==> config.mk <==
export PLATFORM = asap7
export DESIGN_NAME = instr_prefetch_queue_flat
export DESIGN_NICKNAME = d
export VERILOG_FILES = /design/src/rtl/instr_prefetch_queue_if.sv /design/src/rtl/instr_prefetch_queue.sv /design/src/flat_wrapper.sv
export SDC_FILE = /design/constraint.sdc
export NUM_CORES = 1
export LEC_CHECK = 0
export ABC_AREA = 0
export BUFFER_PORTS_ARGS = -buffer_cell BUFx2_ASAP7_75t_R
export CORE_UTILIZATION = 40
export CORNER = BC
export CTS_BUF_LIST = BUFx2_ASAP7_75t_R
export CTS_CLUSTER_SIZE = 8
export DETAILED_ROUTE_END_ITERATION = 10
export SLEW_MARGIN = 20
export SYNTH_ARGS = -nofsm -noshare
export SYNTH_HDL_FRONTEND = slang
export SYNTH_SLANG_ARGS = --single-unit
==> constraint.sdc <==
# times in ps, capacitances in fF
create_clock -name clk -period 260 [get_ports clk]
set_input_delay 52 -clock clk [delete_from_list [all_inputs] [get_ports clk]]
set_output_delay 52 -clock clk [all_outputs]
set_load 0.5 [all_outputs]
==> src/rtl/instr_prefetch_queue_if.sv <==
// Bus bundle between the instruction prefetch queue, the instruction
// memory and the decode stage. The prefetch queue uses the master view.
interface instr_prefetch_queue_if #(
    parameter int DEPTH  = 4,
    parameter int ADDR_W = 7
);
    localparam int CNT_W = $clog2(DEPTH) + 1;

    // Instruction memory read port
    logic              imem_req;
    logic [ADDR_W-1:0] imem_addr;
    logic [31:0]       imem_rdata;

    // Branch/jump redirect from the execute stage
    logic              redirect;
    logic [ADDR_W-1:0] redirect_pc;

    // Decode-side handshake
    logic              id_valid;
    logic              id_ready;
    logic [31:0]       id_instr;
    logic [ADDR_W-1:0] id_pc_inc;
    logic [CNT_W-1:0]  q_count;

    modport master (
        output imem_req, imem_addr,
        input  imem_rdata,
        input  redirect, redirect_pc,
        output id_valid,
        input  id_ready,
        output id_instr, id_pc_inc, q_count
    );

    modport slave (
        input  imem_req, imem_addr,
        output imem_rdata,
        output redirect, redirect_pc,
        input  id_valid,
        output id_ready,
        input  id_instr, id_pc_inc, q_count
    );
endinterface

==> src/rtl/instr_prefetch_queue.sv <==
// Instruction prefetch queue: issues word reads to instruction memory,
// buffers returned words tagged with PC+4, and hands them to decode over a
// valid/ready handshake. Redirects flush the queue and drop in-flight data.
module instr_prefetch_queue #(
    parameter int                DEPTH    = 4,
    parameter int                ADDR_W   = 7,
    parameter logic [ADDR_W-1:0] PC_START = '0
) (
    input logic                    clk,
    input logic                    reset,
    instr_prefetch_queue_if.master bus
);
    localparam int                PTR_W      = $clog2(DEPTH);
    localparam int                CNT_W      = PTR_W + 1;
    localparam logic [CNT_W:0]    DEPTH_OCC  = DEPTH[CNT_W:0];
    localparam logic [ADDR_W-1:0] WORD_BYTES = ADDR_W'(4);
    localparam logic [ADDR_W-1:0] START_PC   = {PC_START[ADDR_W-1:2], 2'b00};

    logic [31:0]       instr_mem [DEPTH];
    logic [ADDR_W-1:0] tag_mem   [DEPTH];

    logic [PTR_W:0]    wr_ptr;
    logic [PTR_W:0]    rd_ptr;
    logic [ADDR_W-1:0] fetch_pc;
    logic [ADDR_W-1:0] inflight_tag;
    logic              inflight;

    logic [CNT_W-1:0]  count;
    logic [CNT_W:0]    occupancy;
    logic              empty;
    logic              full;
    logic              issue;
    logic              push;
    logic              pop;

    // Queue status and the issue/push/pop decisions for this cycle
    always_comb begin
        // NOTE: combinational blocks use blocking assignments and give every output a value first, so no latch can be inferred.
        count     = wr_ptr - rd_ptr;
        empty     = (wr_ptr == rd_ptr);
        full      = (wr_ptr[PTR_W] != rd_ptr[PTR_W]) &&
                    (wr_ptr[PTR_W-1:0] == rd_ptr[PTR_W-1:0]);
        // A word still in flight already owns a slot; a pop this cycle is not credited.
        occupancy = {1'b0, count} + {{CNT_W{1'b0}}, inflight};
        issue     = reset && !bus.redirect && (occupancy < DEPTH_OCC);
        // Responses landing during a redirect belong to the old path and are dropped.
        push      = inflight && !bus.redirect && !full;
        pop       = !empty && bus.id_ready && !bus.redirect;
    end

    // Fetch address, in-flight tracking and queue pointers
    always_ff @(posedge clk or negedge reset) begin
        // NOTE: sequential state is updated with non-blocking assignments so every register samples pre-edge values.
        if (!reset) begin
            fetch_pc     <= START_PC;
            inflight     <= 1'b0;
            inflight_tag <= '0;
            wr_ptr       <= '0;
            rd_ptr       <= '0;
        end else if (bus.redirect) begin
            fetch_pc <= {bus.redirect_pc[ADDR_W-1:2], 2'b00};
            inflight <= 1'b0;
            wr_ptr   <= '0;
            rd_ptr   <= '0;
        end else begin
            inflight <= issue;
            if (issue) begin
                fetch_pc     <= fetch_pc + WORD_BYTES;
                inflight_tag <= fetch_pc + WORD_BYTES;
            end
            if (push) wr_ptr <= wr_ptr + 1'b1;
            if (pop)  rd_ptr <= rd_ptr + 1'b1;
        end
    end

    // Queue storage: returned word and its PC+4 tag
    always_ff @(posedge clk) begin
        // NOTE: storage is deliberately not reset; the head is gated by id_valid, so stale contents never reach decode.
        if (push) begin
            instr_mem[wr_ptr[PTR_W-1:0]] <= bus.imem_rdata;
            tag_mem[wr_ptr[PTR_W-1:0]]   <= inflight_tag;
        end
    end

    // Memory request and decode-side outputs
    always_comb begin
        bus.imem_req  = issue;
        bus.imem_addr = fetch_pc;
        bus.id_valid  = !empty;
        bus.q_count   = count;
        bus.id_instr  = '0;
        bus.id_pc_inc = '0;
        if (!empty) begin
            bus.id_instr  = instr_mem[rd_ptr[PTR_W-1:0]];
            bus.id_pc_inc = tag_mem[rd_ptr[PTR_W-1:0]];
        end
    end
endmodule

==> src/flat_wrapper.sv <==
// flat-port wrapper written by rule: the top's interface ports become plain ports
module instr_prefetch_queue_flat 
#(
    parameter int                DEPTH    = 4,
    parameter int                ADDR_W   = 7,
    parameter logic [ADDR_W-1:0] PC_START = '0
)
  (clk, reset, bus_imem_req, bus_imem_addr, bus_imem_rdata, bus_redirect, bus_redirect_pc, bus_id_valid, bus_id_ready, bus_id_instr, bus_id_pc_inc, bus_q_count);
  instr_prefetch_queue_if #(.DEPTH(DEPTH), .ADDR_W(ADDR_W)) bus_i ();
  input logic clk;
  input logic reset;
  output wire logic [$bits(bus_i.imem_req)-1:0] bus_imem_req;
  output wire logic [$bits(bus_i.imem_addr)-1:0] bus_imem_addr;
  input wire logic [$bits(bus_i.imem_rdata)-1:0] bus_imem_rdata;
  input wire logic [$bits(bus_i.redirect)-1:0] bus_redirect;
  input wire logic [$bits(bus_i.redirect_pc)-1:0] bus_redirect_pc;
  output wire logic [$bits(bus_i.id_valid)-1:0] bus_id_valid;
  input wire logic [$bits(bus_i.id_ready)-1:0] bus_id_ready;
  output wire logic [$bits(bus_i.id_instr)-1:0] bus_id_instr;
  output wire logic [$bits(bus_i.id_pc_inc)-1:0] bus_id_pc_inc;
  output wire logic [$bits(bus_i.q_count)-1:0] bus_q_count;
  assign bus_imem_req = bus_i.imem_req;
  assign bus_imem_addr = bus_i.imem_addr;
  assign bus_i.imem_rdata = bus_imem_rdata;
  assign bus_i.redirect = bus_redirect;
  assign bus_i.redirect_pc = bus_redirect_pc;
  assign bus_id_valid = bus_i.id_valid;
  assign bus_i.id_ready = bus_id_ready;
  assign bus_id_instr = bus_i.id_instr;
  assign bus_id_pc_inc = bus_i.id_pc_inc;
  assign bus_q_count = bus_i.q_count;
  instr_prefetch_queue #(.DEPTH(DEPTH), .ADDR_W(ADDR_W), .PC_START(PC_START)) u_core (.clk(clk), .reset(reset), .bus(bus_i));
endmodule
[Word-level counts from Yosys, hierarchy flattened]
Memory sizes are Yosys's and may differ from the RTL's.
Index checks and enable logic that the tools add are counted.
Word-level totals
  bits of input ports: 43
  logic and storage cells: 42
  flip-flop bits (word level): 21
  memories: 2
  output and inout port bits: 51
  bits in writable memories: 156
Operators by class
  mux-type cells: 11
  reduce and logical (&&, ||, !) cells: 14
  order comparisons: 1
  bitwise gates (word level): 1
  equality and inequality tests: 3
  $add $sub $neg: 5
Memory list
  u_core.instr_mem: words 4, width 32, rd ports 1, clocked after Yosys merged registers in 0, write ports 1, line instr_prefetch_queue.sv:19  | logic [31:0] instr_mem [DEPTH];
  u_core.tag_mem: words 4, width 7, rd ports 1, clocked after Yosys merged registers in 0, write ports 1, line instr_prefetch_queue.sv:20  | logic [ADDR_W-1:0] tag_mem [DEPTH];
Operators with widths (number)
  $mux 32: 1
  $mux 7: 3
  $mux 3: 4
  $add 7x3->7 const B: 1
  $logic_and 1x1->1: 7
  $add 3x1->3 const B: 2
  $reduce_bool 2->1: 3
  $add 3x1->4: 1
  $lt 4x3->1 const B: 1
  $eq 3x3->1: 1
  $logic_not 1->1: 3
  $mux 1: 3
  $sub 3x3->3: 1
  $eq 2x2->1: 1
  $reduce_and 2->1: 1
  $ne 1x1->1: 1
  $not 1->1: 1

[Longest topological paths before layout]
Gate-level depths: netlist of run 1.
  depth after elaboration: 6
  mapped depth: 10
  mapped depth without buffers: 8

[Worst setup path after synthesis of run 1]
OpenSTA, ideal clock, no wires.
  kind: reg-to-output
  start: reg u_core.rd_ptr[0]
  end: out bus_imem_req
  path buffers: 2
  arrival time: 223.0 ps
  required time: 208.0 ps
  stages on the path, launching flop included: 10
  slack: -15.0 ps
  cells stage by stage: DFFASRHQNx1 INVx1 BUFx2 NAND2x1 FAx1 OR2x2 OA211x2 BUFx3 NAND2x2 INVx2
Between the ends
  word-level cells in the longest chain between the ends: 4
RTL lines
  start: declaration: line instr_prefetch_queue.sv:23  | logic [PTR_W:0] rd_ptr;
  start signal: assignment: line instr_prefetch_queue.sv:72  | if (pop) rd_ptr <= rd_ptr + 1'b1;
  $sub 3x3->3: line instr_prefetch_queue.sv:39  | count = wr_ptr - rd_ptr;
  $add 3x1->4: line instr_prefetch_queue.sv:44  | occupancy = {1'b0, count} + {{CNT_W{1'b0}}, inflight};
  $lt 4x3->1: line instr_prefetch_queue.sv:45  | issue = reset && !bus.redirect && (occupancy < DEPTH_OCC);
  $logic_and 1x1->1: line instr_prefetch_queue.sv:45
  end: declaration: line flat_wrapper.sv:12  | output wire logic [$bits(bus_i.imem_req)-1:0] bus_imem_req;
No other way between the ends.

[Worst setup path in the final report of run 1]
  start: reg u_core.rd_ptr[1]
  end: out bus_id_instr[20]
Between the ends
  word-level cells in the longest chain between the ends: 2
  elaborated cells between the ends (all ways): 3
  classes of those cells: eq/ne: 1; mux: 1; memory: 1
RTL lines
  $mem_v2 4x32 or $eq 3x3->1 (tied branches)
  $mux 32 (*): line instr_prefetch_queue.sv:93  | if (!empty) begin
  end: declaration: line flat_wrapper.sv:19  | output wire logic [$bits(bus_i.id_instr)-1:0] bus_id_instr;
Every way passes the cells marked *; elsewhere a longest branch is shown, timed or not.

==> results of run 1 <==
cells in the mapped netlist, types with 17 or more instances:
cell and instances:
NAND2x1 77, OA211x2 75, DFFASRHQNx1 17, AO21x1 32
OR3x1 77, AO21x2 38, BUFx2 61, OA21x2 117
INVx1 156, AOI21x1 17, AND3x1 84, DFFHQNx1 148
area by class of cell:
cell class	count	area share, %
tie	21	0.680
clock buffer	17	0.917
sequential	165	36.7
inverter	158	5.18
clock inverter	15	2.44
tap	126	2.72
multi-input combinational	552	40.9
timing repair buffer	151	10.4
worst min-delay path by stage:
stage	startpoint	to	slack, ps	cells past startpoint
detailed placement	u_core.tag_mem[0][5]	u_core.tag_mem[0][5]	37	1
finish	bus_id_ready	u_core.rd_ptr[0]	6	3
global placement	u_core.tag_mem[1][5]	u_core.tag_mem[1][5]	36	1
CTS	reset	u_core.bus.imem_addr[4]	3	3
global route	bus_id_ready	u_core.rd_ptr[0]	0.8	3
floorplan	reset	u_core.bus.imem_addr[2]	35	0
worst max-delay path, cell delays in order, from the launching register on:
cell,delay (ps)
DFFASRHQNx1,55
BUFx8,34
NAND2x1,27
OA211x2,23
OA21x2,17
BUFx3,11
report_power, final:
part,internal (mW),switching [mW]
sequential,1.35,0.158
clock,0.150,0.424
combinational,0.615,0.421
total,2.11,1.00
repair_timing:
item,4_1_cts,5_1_grt
gates resized for setup,57,13
gates cloned,4,2
setup buffers,11,6
hold buffers,7,1
setup endpoints to repair,41,41
hold endpoints to repair,23,1
pin swaps,5,3
routing by layer:
layer	track usage, %	vias to the layer above	wire length (um)
M3	17.7	474	1310
M7	0	-	0
M5	2.37	0	70
M4	2.39	72	228
M2	20.8	4779	1090
M1	-	3379	-
M6	0	0	0
metrics by stage:
step | area (um^2) | setup TNS [ps] | hold slack (ps)
final | 135 | -2152 | 6.05
after global routing | 135 | -2601 | 0.790
after CTS | 134 | -2071 | 3.14
after detailed placement | 126 | 0 | 36.6
after global placement | 126 | 0 | 36.3
after floorplan | 120 | 0 | 35.1
flip-flops by register name, summed over array words and instances, names as in the netlist:
signal,cells
u_core.wr_ptr,3
u_core.tag_mem,20
u_core.rd_ptr,3
u_core.inflight_tag,5
u_core.instr_mem,128
u_core.bus.imem_addr,5
u_core.inflight,1
cells by family after synthesis:
kind of cell | share of synthesized area [%]
XOR/XNOR | 1.23
buffers and inverters | 11.7
flip-flops | 41.7
other | 0.0736
adder cells (fa/ha/maj) | 0.172
AO/OA/AOI/OAI | 26.1
AND/OR/NAND/NOR | 19.0
==> results.md, run 1 <==
- Worst Setup Start Kind: flop
- GRT Total Usage: slightly below 9%
- Critical path endpoint: bus_id_instr[20]
- CTS Sinks: ~170
- Multi-input gate area: ~55 um^2
- Final Max Tran Viols: 0
- Total Power: just over 3 mW
- CTS tree: done
- Congestion Overflow GR: 0
- Max_cap viols: 0
- Reg-to-reg endpoint: u_core.wr_ptr[2]
- Root Buffer: BUFx2
- Highest-count cells in the layout ignoring fill and taps: 154 x INVx1, 148 x DFFHQNx1, 117 x OA21x2, 84 x AND3x1, 76 x OR3x1
- # DRC: 0
- Area share of the largest cell type after synthesis: 36.3%
- Horiz. Die Dim: between 15 and 20 um
- Fin util: a little under half
- R2R setup slack: 13 ps
- Antenna Cells: 0
- CP Data Arrival Time: 275 ps
- Unrepaired setup endpoints after global routing: yes
- Async S/R FF share, synth: around a tenth
- Hold/Removal Path Class: in2reg
- Routed len/inst: about 2.2 um
- Worst skew pair latency: between 60 and 70 ps
- Crit end category: output port
- Prevailing post-synth register cell: DFFHQNx1
- CTS H-Tree Depth: 4
- Measured slew at the worst slew-check pin: ~140 ps
- Die ar.: ~370 um^2
- Worst R2R Start: u_core.rd_ptr[0]
- Worst-path maximum fanout: 72
- Io pins: between 90 and 100
- Peak supply drop: ~5.9 mV
- Clock Pin Slew Worst Setup and Hold Paths: 41 ps
- Synth Register Bits: approximately 170
- Final layout net count: ~1,100
- Synth warn: 1
- Power per cell area: roughly 23,000 nW/um^2
- Final hold vios: 0
- 1st-pass router iterations: 4
- Vias: around 8,700
- Num rows: between 60 and 70
- Highest clock rate: a little over 3000 MHz
- Largest cells by area after synthesis: DFFHQNx1 36%, OA21x2 10%, OA211x2 7.4%, AND3x1 6.2%, INVx1 5.7%
- Routed vias/inst: around 7.2
- Starting Density: 40.7%
- Fin crit period: 327 ps
- Critical Path RT: 208 ps
- Final period util: 126%
- Worst slack, placed: slightly below 10 ps
- Vias in the first global route: between 7,000 and 8,000
- Vert. Die Dim: 19.2 um
- Clock buffer count from CTS: 17
- Initial drt markers: 253
- Sequential element share of the synthesized area: 41.7%
- Area growth from synthesis to layout: 13.7%
- Worst Skew: roughly 8.4 ps
- Detailed Place HPWL: 1.57 mm
- Number of instances in the placed design: approximately 1,100
- First-pass GRT wire length: between 4 and 5 mm
- GP Congestion: ~0.54
- Core area: slightly below 300 um^2
- Synthesized cell area: 119 um^2
- Post-layout worst setup margin: -66.8 ps
- PortBufs: 87
- Ratio of cells with drive above 1 in the final layout: between 40 and 50%
- Final setup vio count: 41
- Number of routed nets with antenna violations: 0
- Most common cell after layout, fill and taps aside: INVx1
- Final std cells w/o fill: 1,205
- Storage element area: roughly 50 um^2
- Failing checks: setup timing
- Longest Clk Path Bufs: 2
- Leakage dissipation: 82.3 nW
- Reg2Reg Depth: 8
- Syn Area/Cell: about 0.12 um^2
- Status: complete, but fails checks
- Cells after synthesis: 960
- Synth area leader: DFFHQNx1
- Slew margin rel.: between 50% and 60%
- Pin count of the biggest net entering global routing: 73
- Filler instances: 1,498
- Critical path class: reg2out
- Detailed Route WL: 2.70 mm
- Critical path origin: u_core.rd_ptr[1]
- Synth cell types: 34
Note: power is estimated with default switching activity, not from simulation.
==> run 2: changes to the inputs <==
--- a/config.mk
+++ b/config.mk
@@ -9,7 +9,7 @@
 export BUFFER_PORTS_ARGS = -buffer_cell BUFx2_ASAP7_75t_R
 export CORE_UTILIZATION = 40
 export CORNER = BC
-export CTS_BUF_LIST = BUFx2_ASAP7_75t_R
+export CTS_BUF_LIST = BUFx8_ASAP7_75t_R
 export CTS_CLUSTER_SIZE = 8
 export DETAILED_ROUTE_END_ITERATION = 10
 export SLEW_MARGIN = 20
==> run 2 against run 1 <==
Clock skew is 1.2 ps lower. Maximum frequency rose by 4.8%. Non-clock buffer count fell by 8. Via count is 0.53% lower. Core utilization up 0.40 points. Critical path depth unchanged. Cell area up 0.87%. Highest routed layer unchanged. Routed wire length is 0.33% higher. Cell count is 0.66% lower. The run still ends with setup timing unresolved. First-iteration DRC count down 4.7%.
==> results.md, run 2 (synthesis gave the netlist of run 1 again) <==
- Worst Setup Start Kind: flop (unchanged)
- Highest clock rate: 3210 MHz (was 3060 MHz)
- Critical path origin: u_core.rd_ptr[1] (unchanged)
- Worst R2R Start: u_core.rd_ptr[0] (unchanged)
- Vias: 8,658 (was 8,704)
- Worst skew pair latency: 53 ps (was 67 ps)
- Ratio of cells with drive above 1 in the final layout: 40.2% (was 40.6%)
- DR WL M3: 1.32 mm (was 1.31 mm)
- WL M2: 1.10 mm (was 1.09 mm)
- GRT Total Usage: 8.90% (was 8.88%)
- Routed vias/inst: 7.23 (was 7.22)
- Crit end category: output port (unchanged)
- Unrepaired setup endpoints after global routing: yes (unchanged)
- Initial drt markers: 241 (was 253)
- Worst-path maximum fanout: 72 (unchanged)
- Filler instances: 1,491 (was 1,498)
- CTS H-Tree Depth: 4 (unchanged)
- Num rows: 63 (unchanged)
- Antenna Cells: 0 (unchanged)
- Pin count of the biggest net entering global routing: 73 (unchanged)
- Storage element area: 49.6 um^2 (unchanged)
- Fin crit period: 312 ps (was 327 ps)
- CTS Sinks: 165 (unchanged)
- Max_cap viols: 0 (unchanged)
- Starting Density: 40.7% (unchanged)
- Peak supply drop: 6.33 mV (was 5.89 mV)
- Final setup vio count: 39 (was 41)
- Multi-input gate area: 55.3 um^2 (unchanged)
- Final layout net count: 1,102 (was 1,110)
- Die ar.: 370 um^2 (unchanged)
- Highest-count cells in the layout ignoring fill and taps: 153 x INVx1, 148 x DFFHQNx1, 117 x OA21x2, 84 x AND3x1, 76 x OR3x1 (was 154 x INVx1, 148 x DFFHQNx1, 117 x OA21x2, 84 x AND3x1, 76 x OR3x1)
- Failing checks: setup timing (unchanged)
- CP Data Arrival Time: 260 ps (was 275 ps)
- Post-layout worst setup margin: -51.8 ps (was -66.8 ps)
- Routed len/inst: 2.26 um (was 2.24 um)
- Longest Clk Path Bufs: 2 (unchanged)
- Critical Path RT: 208 ps (about the same)
- Critical path class: reg2out (unchanged)
- GP Congestion: 0.537 (unchanged)
- Final period util: 120% (was 126%)
- CTS tree: done (unchanged)
- Congestion Overflow GR: 0 (unchanged)
- Root Buffer: BUFx8 (was BUFx2)
- Vert. Die Dim: 19.2 um (unchanged)
- M4 WL post-DR: 219 um (was 228 um)
- Worst slack, placed: 9.68 ps (unchanged)
- Vias in the first global route: 7,850 (was 7,879)
- Setup Total Neg Slack: -1423 ps (was -2152 ps)
- Clock buffer count from CTS: 17 (unchanged)
- Power per cell area: 24,400 nW/um^2 (was 23,100 nW/um^2)
- Max reg flops: 128 (unchanged)
- # DRC: 0 (unchanged)
- Hold/Removal Path Class: in2async (was in2reg)
- 1st-pass router iterations: 4 (unchanged)
- Io pins: 94 (unchanged)
- Measured slew at the worst slew-check pin: 147 ps (was 138 ps)
- PortBufs: 87 (unchanged)
- Leakage dissipation: 83.8 nW (was 82.3 nW)
- Most common cell after layout, fill and taps aside: INVx1 (unchanged)
- Slew margin rel.: 54.0% (was 56.9%)
- Clock Pin Slew Worst Setup and Hold Paths: 19 ps (was 41 ps)
- Detailed Place HPWL: 1.57 mm (unchanged)
- Worst Skew: 7.22 ps (was 8.40 ps)
- Horiz. Die Dim: 19.2 um (unchanged)
- First-pass GRT wire length: 4.14 mm (was 4.13 mm)
- Status: complete, but fails checks (unchanged)
- Final hold vios: 0 (unchanged)
- Detailed Route WL: 2.71 mm (was 2.70 mm)
- Core area: 292 um^2 (unchanged)
- Area growth from synthesis to layout: 14.7% (was 13.7%)
- Final Max Tran Viols: 0 (unchanged)
- Number of routed nets with antenna violations: 0 (unchanged)
- Reg2Reg Depth: 8 (unchanged)
run 2: path summary, 6_finish.rpt:
path	endpoint	slack (ps)
worst max-delay path	bus_id_instr[20]	-52
worst min-delay path	u_core.bus.imem_addr[4]	13
worst max register to register	u_core.wr_ptr[2]	15
worst min register to register	u_core.tag_mem[0][5]	37
max in group asynchronous	u_core.wr_ptr[2]	231
min in group clk	u_core.bus.imem_addr[2]	13
run 2: area by class of cell:
class | instances | area share [%]
clock buffers | 17 | 2.18
well taps | 126 | 2.70
clock inverters | 15 | 2.42
inverters | 158 | 5.14
flip-flops and latches | 165 | 36.4
tie cells | 21 | 0.674
multi-input cells | 552 | 40.6
repair buffers | 143 | 9.90
run 2: repair_timing:
| item | 4_1_cts | 5_1_grt |
|---|---|---|
| gates cloned | 4 | 2 |
| hold buffers | 0 | 0 |
| setup endpoints to repair | 40 | 41 |
| pin swaps | 5 | 7 |
| gates resized for setup | 55 | 17 |
| setup buffers | 11 | 6 |
run 2: worst max-delay path, stage by stage (launching register included):
cell and delay [ps]:
DFFASRHQNx1 51, BUFx8 33, NAND2x1 28, OA211x2 23
OA21x2 17, BUFx3 11
run 2: metal layers:
| metal | global-route usage [%] | part of all wire [%] |
|---|---|---|
| M7 | 0 | 0 |
| M6 | 0 | 0 |
| M5 | 2.24 | 2.5 |
| M4 | 2.56 | 8.1 |
| M3 | 17.7 | 49 |
| M2 | 20.9 | 41 |
run 2: power by group:
group          switching, mW  total, mW  internal, mW
Sequential             0.158       1.51          1.35
Combinational          0.422       1.04         0.614
Clock                  0.437      0.783         0.346
run 2: per-stage QoR:
stage	utilization (%)	instance area, um^2	total power, mW	hold slack [ps]	instances
floorplan	-	120	2.31	35.1	979
global placement	43.3	126	2.47	36.3	1144
detailed placement	43.3	126	2.48	36.6	1144
CTS	46.3	135	3.30	14.0	1191
global route	46.7	136	3.43	10.7	1197
finish	46.7	136	3.33	12.5	1197
